`src/rtl/inst_encoder.sv`:
```
// inst_encoder: packs decoded OrgaSmall fields into a high/low word pair and
// writes both words to program memory at an auto-incrementing write pointer.
`ifndef WORD_SIZE
`define WORD_SIZE 8
`endif
`ifndef OPCODE_BITS
`define OPCODE_BITS 5
`endif
`ifndef REGISTER_BITS
`define REGISTER_BITS 3
`endif
`ifndef IMM_BITS
`define IMM_BITS `WORD_SIZE
`endif

module inst_encoder #(
  parameter int ADDR_BITS = 8
) (
  input  logic                      clk,
  input  logic                      rst,
  input  logic                      in_valid,
  output logic                      in_ready,
  input  logic [`OPCODE_BITS-1:0]   opcode,
  input  logic [`REGISTER_BITS-1:0] rx,
  input  logic [`REGISTER_BITS-1:0] ry,
  input  logic [`IMM_BITS-1:0]      imm,
  input  logic                      use_imm,
  input  logic                      base_load,
  input  logic [ADDR_BITS-1:0]      base_addr,
  input  logic                      mem_ready,
  output logic                      mem_we,
  output logic [ADDR_BITS-1:0]      mem_addr,
  output logic [`WORD_SIZE-1:0]     mem_data,
  output logic [ADDR_BITS-1:0]      wr_ptr,
  output logic [15:0]               inst_count
);
  localparam int WORD_W = `WORD_SIZE;
  localparam int OPC_W  = `OPCODE_BITS;
  localparam int REG_W  = `REGISTER_BITS;

  typedef enum logic [1:0] {IDLE, WR_HI, WR_LO} state_t;

  state_t               state_q, state_d;
  logic [ADDR_BITS-1:0] wr_ptr_q, wr_ptr_d;
  logic [15:0]          inst_count_q, inst_count_d;
  logic [WORD_W-1:0]    hi_q, hi_d, lo_q, lo_d;

  // Inverse of the decoder: opcode at the top, rx at the bottom, zeros between.
  function automatic logic [WORD_W-1:0] encode_hi(input logic [OPC_W-1:0] op,
                                                  input logic [REG_W-1:0] ra);
    encode_hi = (WORD_W'(op) << (WORD_W - OPC_W)) | WORD_W'(ra);
  endfunction

  function automatic logic [WORD_W-1:0] encode_lo(input logic [REG_W-1:0]  rb,
                                                  input logic [WORD_W-1:0] im,
                                                  input logic              sel_imm);
    encode_lo = sel_imm ? im : (WORD_W'(rb) << (WORD_W - REG_W));
  endfunction

  always_comb begin
    state_d      = state_q;
    wr_ptr_d     = wr_ptr_q;
    inst_count_d = inst_count_q;
    hi_d         = hi_q;
    lo_d         = lo_q;
    unique case (state_q)
      IDLE: begin
        if (base_load) wr_ptr_d = base_addr;
        if (in_valid) begin
          hi_d    = encode_hi(opcode, rx);
          lo_d    = encode_lo(ry, imm, use_imm);
          state_d = WR_HI;
        end
      end
      WR_HI: if (mem_ready) state_d = WR_LO;
      WR_LO: if (mem_ready) begin
        wr_ptr_d     = wr_ptr_q + ADDR_BITS'(2);
        inst_count_d = inst_count_q + 16'd1;
        state_d      = IDLE;
      end
      default: state_d = IDLE;
    endcase
  end

  always_ff @(posedge clk) begin
    if (rst) begin
      state_q      <= IDLE;
      wr_ptr_q     <= '0;
      inst_count_q <= '0;
      hi_q         <= '0;
      lo_q         <= '0;
    end else begin
      state_q      <= state_d;
      wr_ptr_q     <= wr_ptr_d;
      inst_count_q <= inst_count_d;
      hi_q         <= hi_d;
      lo_q         <= lo_d;
    end
  end

  // Memory-side outputs depend on registered state only.
  always_comb begin
    in_ready = (state_q == IDLE);
    mem_we   = (state_q != IDLE);
    mem_addr = (state_q == WR_LO) ? wr_ptr_q + ADDR_BITS'(1) : wr_ptr_q;
    mem_data = '0;
    if (state_q == WR_HI) mem_data = hi_q;
    if (state_q == WR_LO) mem_data = lo_q;
  end

  assign wr_ptr     = wr_ptr_q;
  assign inst_count = inst_count_q;

endmodule

```
`config.mk`:
```
export PLATFORM = ihp-sg13g2
export DESIGN_NAME = inst_encoder
export DESIGN_NICKNAME = d
export VERILOG_FILES = /design/src/rtl/inst_encoder.sv
export SDC_FILE = /design/constraint.sdc
export NUM_CORES = 1
export LEC_CHECK = 0
export ABC_AREA = 0
export BUFFER_PORTS_ARGS = -buffer_cell sg13g2_buf_2
export CAP_MARGIN = 0
export CORE_UTILIZATION = 53
export DETAILED_ROUTE_END_ITERATION = 8
export PLACE_DENSITY = 0.82
export SKIP_LAST_GASP = 1
export SYNTH_ARGS = -nofsm -noshare
export SYNTH_HDL_FRONTEND = slang
export SYNTH_SLANG_ARGS = --single-unit
```
`constraint.sdc`:
```
create_clock -name clk -period 1.5 [get_ports clk]
set_input_delay 0.15 -clock clk [delete_from_list [all_inputs] [get_ports clk]]
set_output_delay 0.15 -clock clk [all_outputs]
set_load 0.01 [all_outputs]
```
==> results.toml, run 1 <==
[cts]
cts_setup_buffers = 0
cts_buffer_depth = 2
ctsHoldBuffers = 0
clk_pin_slew_ns = 0.05
clock_sinks = 42
clk_latency_ns = 0.23
h-tree-depth = 3
cts_buffers = 9
cts_tree = "built"
root_buffer = "buf_4"

[timing]
finalSetupViolations = 0
final.setup.tns_ns = 0
worst_pin_slew_ns = 0.366
layout_min_cycle_time_ns = 1.33
period_share_pct = 88.6
rsz0062_at_grt = "false"
slew_headroom_pct = 85.4
fmax_mhz = 752
finalHoldViolCount = 0
final_max_slew_viol_count = 0
drv_fanout = 0
skew_ns = 0.00389

[placement]
numPortBuffers = 74
place.gp.congestion = 0.474
dpl_cell_area_um2 = 5280
dp_hpwl_um = 7130

[power_and_ir_drop]
leakage_nw = 174
p_sw_uw = 411
power.share.clock_pct = 21.2
internal-power_mw = 1.89
peakVddDrop_v = 0.00798
powerDensity_nw_per_um2 = 423
sw_frac_of_total_pct = 17.8
comb_power_share_pct = 9.6
seqPwrFrac_pct = 69.2

[setup_path]
path_class = "reg2out"
endpoint_kind = "output port"
worstPathMaxFanout = 8
critPathRequiredTime_ns = 1.35
critical_path_arrival_ns = 1.18
start_kind = "register"

[run_status]
status = "finished clean"

[yosys]
synth.avg_cell_area_um2 = 15.3
syn_area_um2 = 4310
ys_seq_area_share_pct = 47.8
ys.flop_type = "dfrbpq_1"
syn_inst = 281
synth-seq-cells = 42
synth_cell_types = 31
ys_warn_count = 1

[die]
die_area_um2 = 15700
start_util_pct = 55.2
die_x_um = 125
n_tap_cell = 0
std_cell_rows = 23
ios = 75
core_area_um2 = 7800
chipHeight_um = 125

[routing]
drt_iter0_markers = 92
via_per_inst = 5.31
dr_total_vias = 2195
drc = 0
wl_per_cell_um = 21.5
final_antenna_net_count = 0
dr.pass1.iters = 4
finalWirelength_um = 8900

[finish]
area_growth_pct = 26.4
finalInstanceArea_um2 = 5450
antenna_cells = 0
fin_nets = 442
drive_gt1_share_pct = 22.0

[global_route]
grt_antenna_before_repair = 0
grt_pass1_vias = 2268
overflow = 0
grt_pass1_wl_um = 14100
grt_max_degree = 9
grt_use_total_pct = 8.12

[worst_hold_path]
hold_path.class = "in2reg"

[job]
max-cap-violations = 0
[cell usage after synthesis (2+ instances only)]
master    count  area share (%)
a21oi_1      28             5.9
a22oi_1       8             2.0
and2_1       10             2.1
buf_1        12             2.0
buf_2         3            0.63
dfrbpq_1     42              48
inv_1        17             2.1
mux2_1       11             4.6
nand2_1      36             6.1
nand3_1       9             1.9
nand4_1       3            0.76
nor2_1       29             4.9
nor2b_1       8             1.7
nor3_1       13             2.7
nor4_1        2            0.51
nor4_2        3             1.5
o21ai_1      18             3.8
or3_1         5             1.5
xnor2_1       8             2.7
xor2_1        5             1.7
[worst paths after layout]
| path | from | to | slack [ns] | cells past startpoint |
|---|---|---|---|---|
| max | wr_ptr[2] | mem_addr[6] | 0.17 | 4 |
| min | rx[2] | hi_q[2] | 0.09 | 3 |
| max reg2reg | state_q[0] | inst_count[7] | 0.31 | 4 |
| min reg2reg | lo_q[2] | lo_q[2] | 0.30 | 2 |
[cells in the final DEF (no fill, tap or decap), types with 5 or more instances in the layout]
master    instances
nor2_1           29
nand2_1          36
nand3_1           9
nor2b_1           8
nor3_1           13
a21oi_1          28
buf_2            76
xor2_1            5
buf_4             9
inv_1            23
buf_1            16
dfrbpq_1         42
or3_1             5
o21ai_1          18
xnor2_1           8
a22oi_1           8
and2_1           10
tiehi            42
mux2_1           11
[cells by family after synthesis]
kind of cell    Yosys count  share of synthesized area (%)
simple gates            125                           25.6
compound gates           56                           12.3
flops                    42                           47.8
buf+inv                  33                           5.14
xor+xnor                 13                           4.38
mux                      11                           4.63
other cells               1                          0.168
[worst max-delay path: stages, from the launching register on]
cell	delay, ns
dfrbpq_1	0.27
nand4_1	0.28
nor3_1	0.18
xor2_1	0.13
buf_2	0.10
[layer usage]
layer	GRT usage [%]	vias to the layer above	routed length [um]	share of wire [%]
Metal1	-	1195	-	-
Metal2	21.9	953	5000	56
Metal3	11.5	47	3580	40
Metal4	0.518	0	322	3.6
Metal5	0	-	0	0
[power groups by stage]
stage	logic [mW]	registers (mW)	clock network (mW)
2_1_floorplan	0.128	1.61	0
3_3_place_gp	0.214	1.61	0
3_5_place_dp	0.221	1.61	0
4_1_cts	0.221	1.59	0.503
5_1_grt	0.248	1.60	0.552
6_report	0.222	1.60	0.488
[final cells by class]
class,count,area (um^2)
Tie cell,42,305
Clock inverter,6,32.7
Sequential cell,42,2060
Clock buffer,9,131
Fill cell,391,2360
Timing Repair Buffer,92,806
Multi-Input combinational cell,205,2020
Inverter,17,92.5
[flip-flops by register name, indices dropped and copies added (netlist names)]
name,cells
lo_q,8
hi_q,8
inst_count,16
wr_ptr,8
state_q,2
[per-stage QoR]
stage | std cells | hold slack, ns | total power [mW] | setup WS, ns | utilization [%]
floorplan | 322 | 0.256 | 1.74 | 0.480 | -
global placement | 398 | 0.286 | 1.83 | 0.378 | 67.7
detailed placement | 398 | 0.291 | 1.84 | 0.307 | 67.7
CTS | 413 | 0.0790 | 2.32 | 0.0432 | 69.8
global route | 413 | 0.0585 | 2.40 | 0.0631 | 69.8
finish | 413 | 0.0935 | 2.31 | 0.171 | 69.8
[what timing repair did]
item	4_1_cts	5_1_grt
hold endpoints to repair	0	0
endpoints found under the setup margin	0	8
gates resized for setup	0	2
(Power assumes the default switching activity.)
==> inputs of run 2 (changes only) <==
--- a/config.mk
+++ b/config.mk
@@ -6,8 +6,9 @@
 export NUM_CORES = 1
 export LEC_CHECK = 0
 export ABC_AREA = 0
-export BUFFER_PORTS_ARGS = -buffer_cell sg13g2_buf_2
+export BUFFER_PORTS_ARGS = -buffer_cell sg13g2_buf_4
 export CAP_MARGIN = 0
+export CORE_ASPECT_RATIO = 1.4
 export CORE_UTILIZATION = 53
 export DETAILED_ROUTE_END_ITERATION = 8
 export PLACE_DENSITY = 0.82
==> results.toml, run 2 (synthesis gave the netlist of run 1 again) <==
[run_status]
status = "finished clean"

[routing]
finalWirelength_um = 8740
drt_iter0_markers = 169
drc = 0
via_per_inst = 5.24
wl_per_cell_um = 20.9
final_antenna_net_count = 0
wl_metal2_um = 5100
dr_total_vias = 2191
metal3_length_um = 3440
dr.pass1.iters = 4
route.metal4.wl_um = 207

[setup_path]
critical_path_arrival_ns = 1.24
crit_family = "simple AND/OR/NAND/NOR gates"
worst-path-stages = 5
cp_slowest_cell = "dfrbpq_1"
critPathRequiredTime_ns = 1.35
endpoint_kind = "output port"
start_kind = "register"
r2r_cells = 4
path_class = "reg2out"
path_cells = "nor2b_2, nand2_1, nor3_1, xor2_1, buf_4"
crit_path_max_incr_delay_ns = 0.25
worstPathMaxFanout = 7
path_buf_inv = 1

[finish]
largest_reg_flops = 16
final_common_cell = "buf_4"
antenna_cells = 0
fin_nets = 447
multiInputGateArea_um2 = 2020
drive_gt1_share_pct = 22.0
regArea_um2 = 2060
n_fill_cell = 360
layout_common_cells = "buf_4 (84), dfrbpq_1 (42), tiehi (42)"
area_growth_pct = 36.8

[timing]
final_max_slew_viol_count = 0
finalSetupViolations = 0
fin_hold_ws_ns = 0.0958
fmax_mhz = 718
finalHoldViolCount = 0
period_share_pct = 92.8
worst_pin_slew_ns = 0.334
layout_min_cycle_time_ns = 1.39
drv_fanout = 0
layout_setup_ws_ns = 0.108
skew_ns = 0.00674
slew_headroom_pct = 86.7

[cts]
root_buffer = "buf_4"
cts_tree = "built"
clk_latency_ns = 0.23
ctsHoldBuffers = 0
h-tree-depth = 3
cts_buffer_depth = 2
cts_buffers = 9
clock_sinks = 42
clk_pin_slew_ns = 0.04

[job]
max-cap-violations = 0

[die]
n_tap_cell = 0
start_util_pct = 55.7
ios = 75
die_area_um2 = 15800
chipHeight_um = 142
std_cell_rows = 27
core_area_um2 = 7740
die_x_um = 111

[placement]
numPortBuffers = 74
preCtsSetupSlack_ns = 0.291
place.gp.congestion = 0.487
dp_hpwl_um = 6940

[power_and_ir_drop]
p_sw_uw = 414
leakage_nw = 151
powerDensity_nw_per_um2 = 398
seqPwrFrac_pct = 68.0
internal-power_mw = 1.93
comb_power_share_pct = 11.1
peakVddDrop_v = 0.00334
sw_frac_of_total_pct = 17.6
power.share.clock_pct = 21.0

[global_route]
grt_use_total_pct = 7.99
grt_antenna_before_repair = 0
grt_pass1_wl_um = 13900
grt_pass1_vias = 2217
overflow = 0
grt_max_degree = 9

[worst_hold_path]
hold_path.class = "in2reg"
min_path_cells = 3
## run 2: worst paths after layout
kind	from	end	slack, ns
worst min-delay path	opcode[1]	hi_q[4]	0.1
worst max-delay path	state_q[1]	mem_addr[6]	0.11
worst min register to register	lo_q[1]	lo_q[1]	0.30
worst max register to register	state_q[0]	inst_count[9]	0.33
## run 2: power groups by stage
stage | logic (mW) | registers [mW] | clock network, mW
after floorplan | 0.128 | 1.61 | 0
after global placement | 0.256 | 1.61 | 0
after detailed placement | 0.259 | 1.61 | 0
after CTS | 0.260 | 1.59 | 0.506
after global routing | 0.288 | 1.60 | 0.559
final | 0.259 | 1.59 | 0.491
## run 2: worst min-delay path, delay by kind of cell
kind,cells,cell delay (ns)
AO/OA/AOI/OAI,1,0.05
buffers and inverters,1,0.06
AND/OR/NAND/NOR,1,0.03
## run 2: per-stage QoR
step           power (mW)  util (%)  TNS, ns  cell area, um^2  instances
2_1_floorplan        1.74         -        0             4610        322
3_3_place_gp         1.87      73.4        0             5680        398
3_5_place_dp         1.87      73.4        0             5680        398
4_1_cts              2.36      75.5        0             5850        413
5_1_grt              2.44      76.1  -0.0367             5890        418
6_report             2.34      76.1        0             5890        418
## run 2: repair_timing
item | CTS | global route
endpoints found under the setup margin | 0 | 9
setup buffers | 0 | 5
gates resized for setup | 0 | 3
hold endpoints to repair | 0 | 0
## run 2: routing by layer
layer	vias to the layer above	track usage [%]	part of all wire (%)
Metal2	951	22.4	58
Metal4	0	0	2.4
Metal1	1205	-	-
Metal5	-	0	0
Metal3	35	11.0	39
## run 2: area by class of cell
cell class / count / area share [%]
Sequential cell: 42 / 34.9
Multi-Input combinational cell: 205 / 34.3
Timing Repair Buffer: 97 / 21.2
Tie cell: 42 / 5.17
Clock buffer: 9 / 2.22
Inverter: 17 / 1.57
Clock inverter: 6 / 0.554
==> inputs of run 3 (changes only) <==
--- a/config.mk
+++ b/config.mk
@@ -8,10 +8,12 @@
 export ABC_AREA = 0
 export BUFFER_PORTS_ARGS = -buffer_cell sg13g2_buf_4
 export CAP_MARGIN = 0
+export CELL_PAD_IN_SITES_DETAIL_PLACEMENT = 2
+export CELL_PAD_IN_SITES_GLOBAL_PLACEMENT = 2
 export CORE_ASPECT_RATIO = 1.4
-export CORE_UTILIZATION = 53
+export CORE_UTILIZATION = 33
 export DETAILED_ROUTE_END_ITERATION = 8
-export PLACE_DENSITY = 0.82
+export PLACE_DENSITY_LB_ADDON = 0.1
 export SKIP_LAST_GASP = 1
 export SYNTH_ARGS = -nofsm -noshare
 export SYNTH_HDL_FRONTEND = slang
==> results.toml, run 3 (synthesis gave the netlist of run 1 again) <==
[power_and_ir_drop]
p_sw_uw = 441
power.share.clock_pct = 21.4
sw_frac_of_total_pct = 18.6
total_power_mw = 2.37
peakVddDrop_v = 0.00384
internal-power_mw = 1.93
comb_power_share_pct = 11.3
powerDensity_nw_per_um2 = 405
leakage_nw = 442
seqPwrFrac_pct = 67.3

[cts]
cts_tree = "built"
clock_sinks = 42
cts_buffer_depth = 2
cts_buffers = 9
root_buffer = "buf_4"
cts_setup_buffers = 0
h-tree-depth = 3
ctsResizeCount = 0
clk_pin_slew_ns = 0.05
clk_latency_ns = 0.24
ctsHoldBuffers = 0

[die]
core_area_um2 = 12700
n_tap_cell = 0
start_util_pct = 33.9
die_x_um = 132
chipHeight_um = 170
ios = 75
die_area_um2 = 22400
std_cell_rows = 35

[finish]
fin_nets = 444
final_common_cell = "buf_4"
post-route-util_pct = 46.2
n_fill_cell = 882
finalInstanceArea_um2 = 5870
area_growth_pct = 36.1
largest_reg_flops = 16
antenna_cells = 0
drive_gt1_share_pct = 22.2
layout_common_cells = "buf_4 (83), dfrbpq_1 (42), tiehi (42)"

[global_route]
grt_pass1_vias = 2502
grt_pass1_wl_um = 16700
grt_max_degree = 9
grt_antenna_before_repair = 0
grt_use_total_pct = 6.69
overflow = 0

[setup_path]
r2r_start = "state_q[0]"
path_class = "reg2out"
critical_path_arrival_ns = 1.25
worst-r2r-setup-slack_ns = 0.31
worstPathMaxFanout = 8
start_kind = "register"
startpoint = "wr_ptr[2]"
endpoint_kind = "output port"
critPathRequiredTime_ns = 1.35

[routing]
via_per_inst = 5.24
wl_per_cell_um = 25.1
finalWirelength_um = 10400
drc = 0
drt_iter0_markers = 106
dr_total_vias = 2174
dr.pass1.iters = 6
final_antenna_net_count = 0

[timing]
worst_pin_slew_ns = 0.394
final.setup.tns_ns = 0
layout_setup_ws_ns = 0.100
finalSetupViolations = 0
period_share_pct = 93.3
fmax_mhz = 714
drv_fanout = 0
layout_min_cycle_time_ns = 1.40
slew_headroom_pct = 84.3
rsz0062_at_grt = "false"
skew_ns = 0.00794
finalHoldViolCount = 0
final_max_slew_viol_count = 0

[placement]
dpl_cell_area_um2 = 5700
preCtsSetupSlack_ns = 0.296
numPortBuffers = 74
place.gp.congestion = 0.486
dp_hpwl_um = 8340

[worst_hold_path]
hold_path.class = "in2reg"
hp-start = "rst"

[job]
max-cap-violations = 0

[run_status]
status = "finished clean"
run 3: worst max-delay path: stages (launching register included):
cell,delay [ns]
dfrbpq_1,0.27
nand4_1,0.30
nor3_1,0.19
xor2_1,0.14
buf_4,0.11
run 3: path summary, 6_finish.rpt:
kind                   end  cells after the start
min reg2reg        lo_q[0]                      2
min          inst_count[5]                      2
max reg2reg      wr_ptr[2]                      6
max            mem_addr[6]                      4
run 3: per-layer routing:
layer   part of all wire (%)  vias to the layer above  wire length, um  global-route usage, %
Metal1                     -                     1210                -                      -
Metal2                    59                      952             6150                   18.6
Metal3                    40                       12             4210                   9.39
Metal5                     0                        -                0                      0
Metal4                  0.69                        0               72                      0
run 3: layout make-up:
cell class / instances / area [um^2] / share of cell area, %
clock buffers: 9 / 131 / 2.23
clock inverters: 6 / 32.7 / 0.557
inverters: 17 / 92.5 / 1.58
multi-input cells: 205 / 2020 / 34.5
flip-flops and latches: 42 / 2060 / 35.1
tie cells: 42 / 305 / 5.20
repair buffers: 94 / 1220 / 20.9
run 3: metrics by stage:
step           std cells  hold slack [ns]
2_1_floorplan        322            0.256
3_3_place_gp         400            0.285
3_5_place_dp         400            0.289
4_1_cts              415           0.0676
5_1_grt              415           0.0596
6_report             415           0.0727
run 3: power groups by stage:
stage	combinational [mW]	clock, mW	sequential (mW)
after detailed placement	0.270	0	1.62
after global routing	0.300	0.572	1.60
after CTS	0.273	0.529	1.60
after floorplan	0.128	0	1.61
final	0.268	0.509	1.60
after global placement	0.264	0	1.61
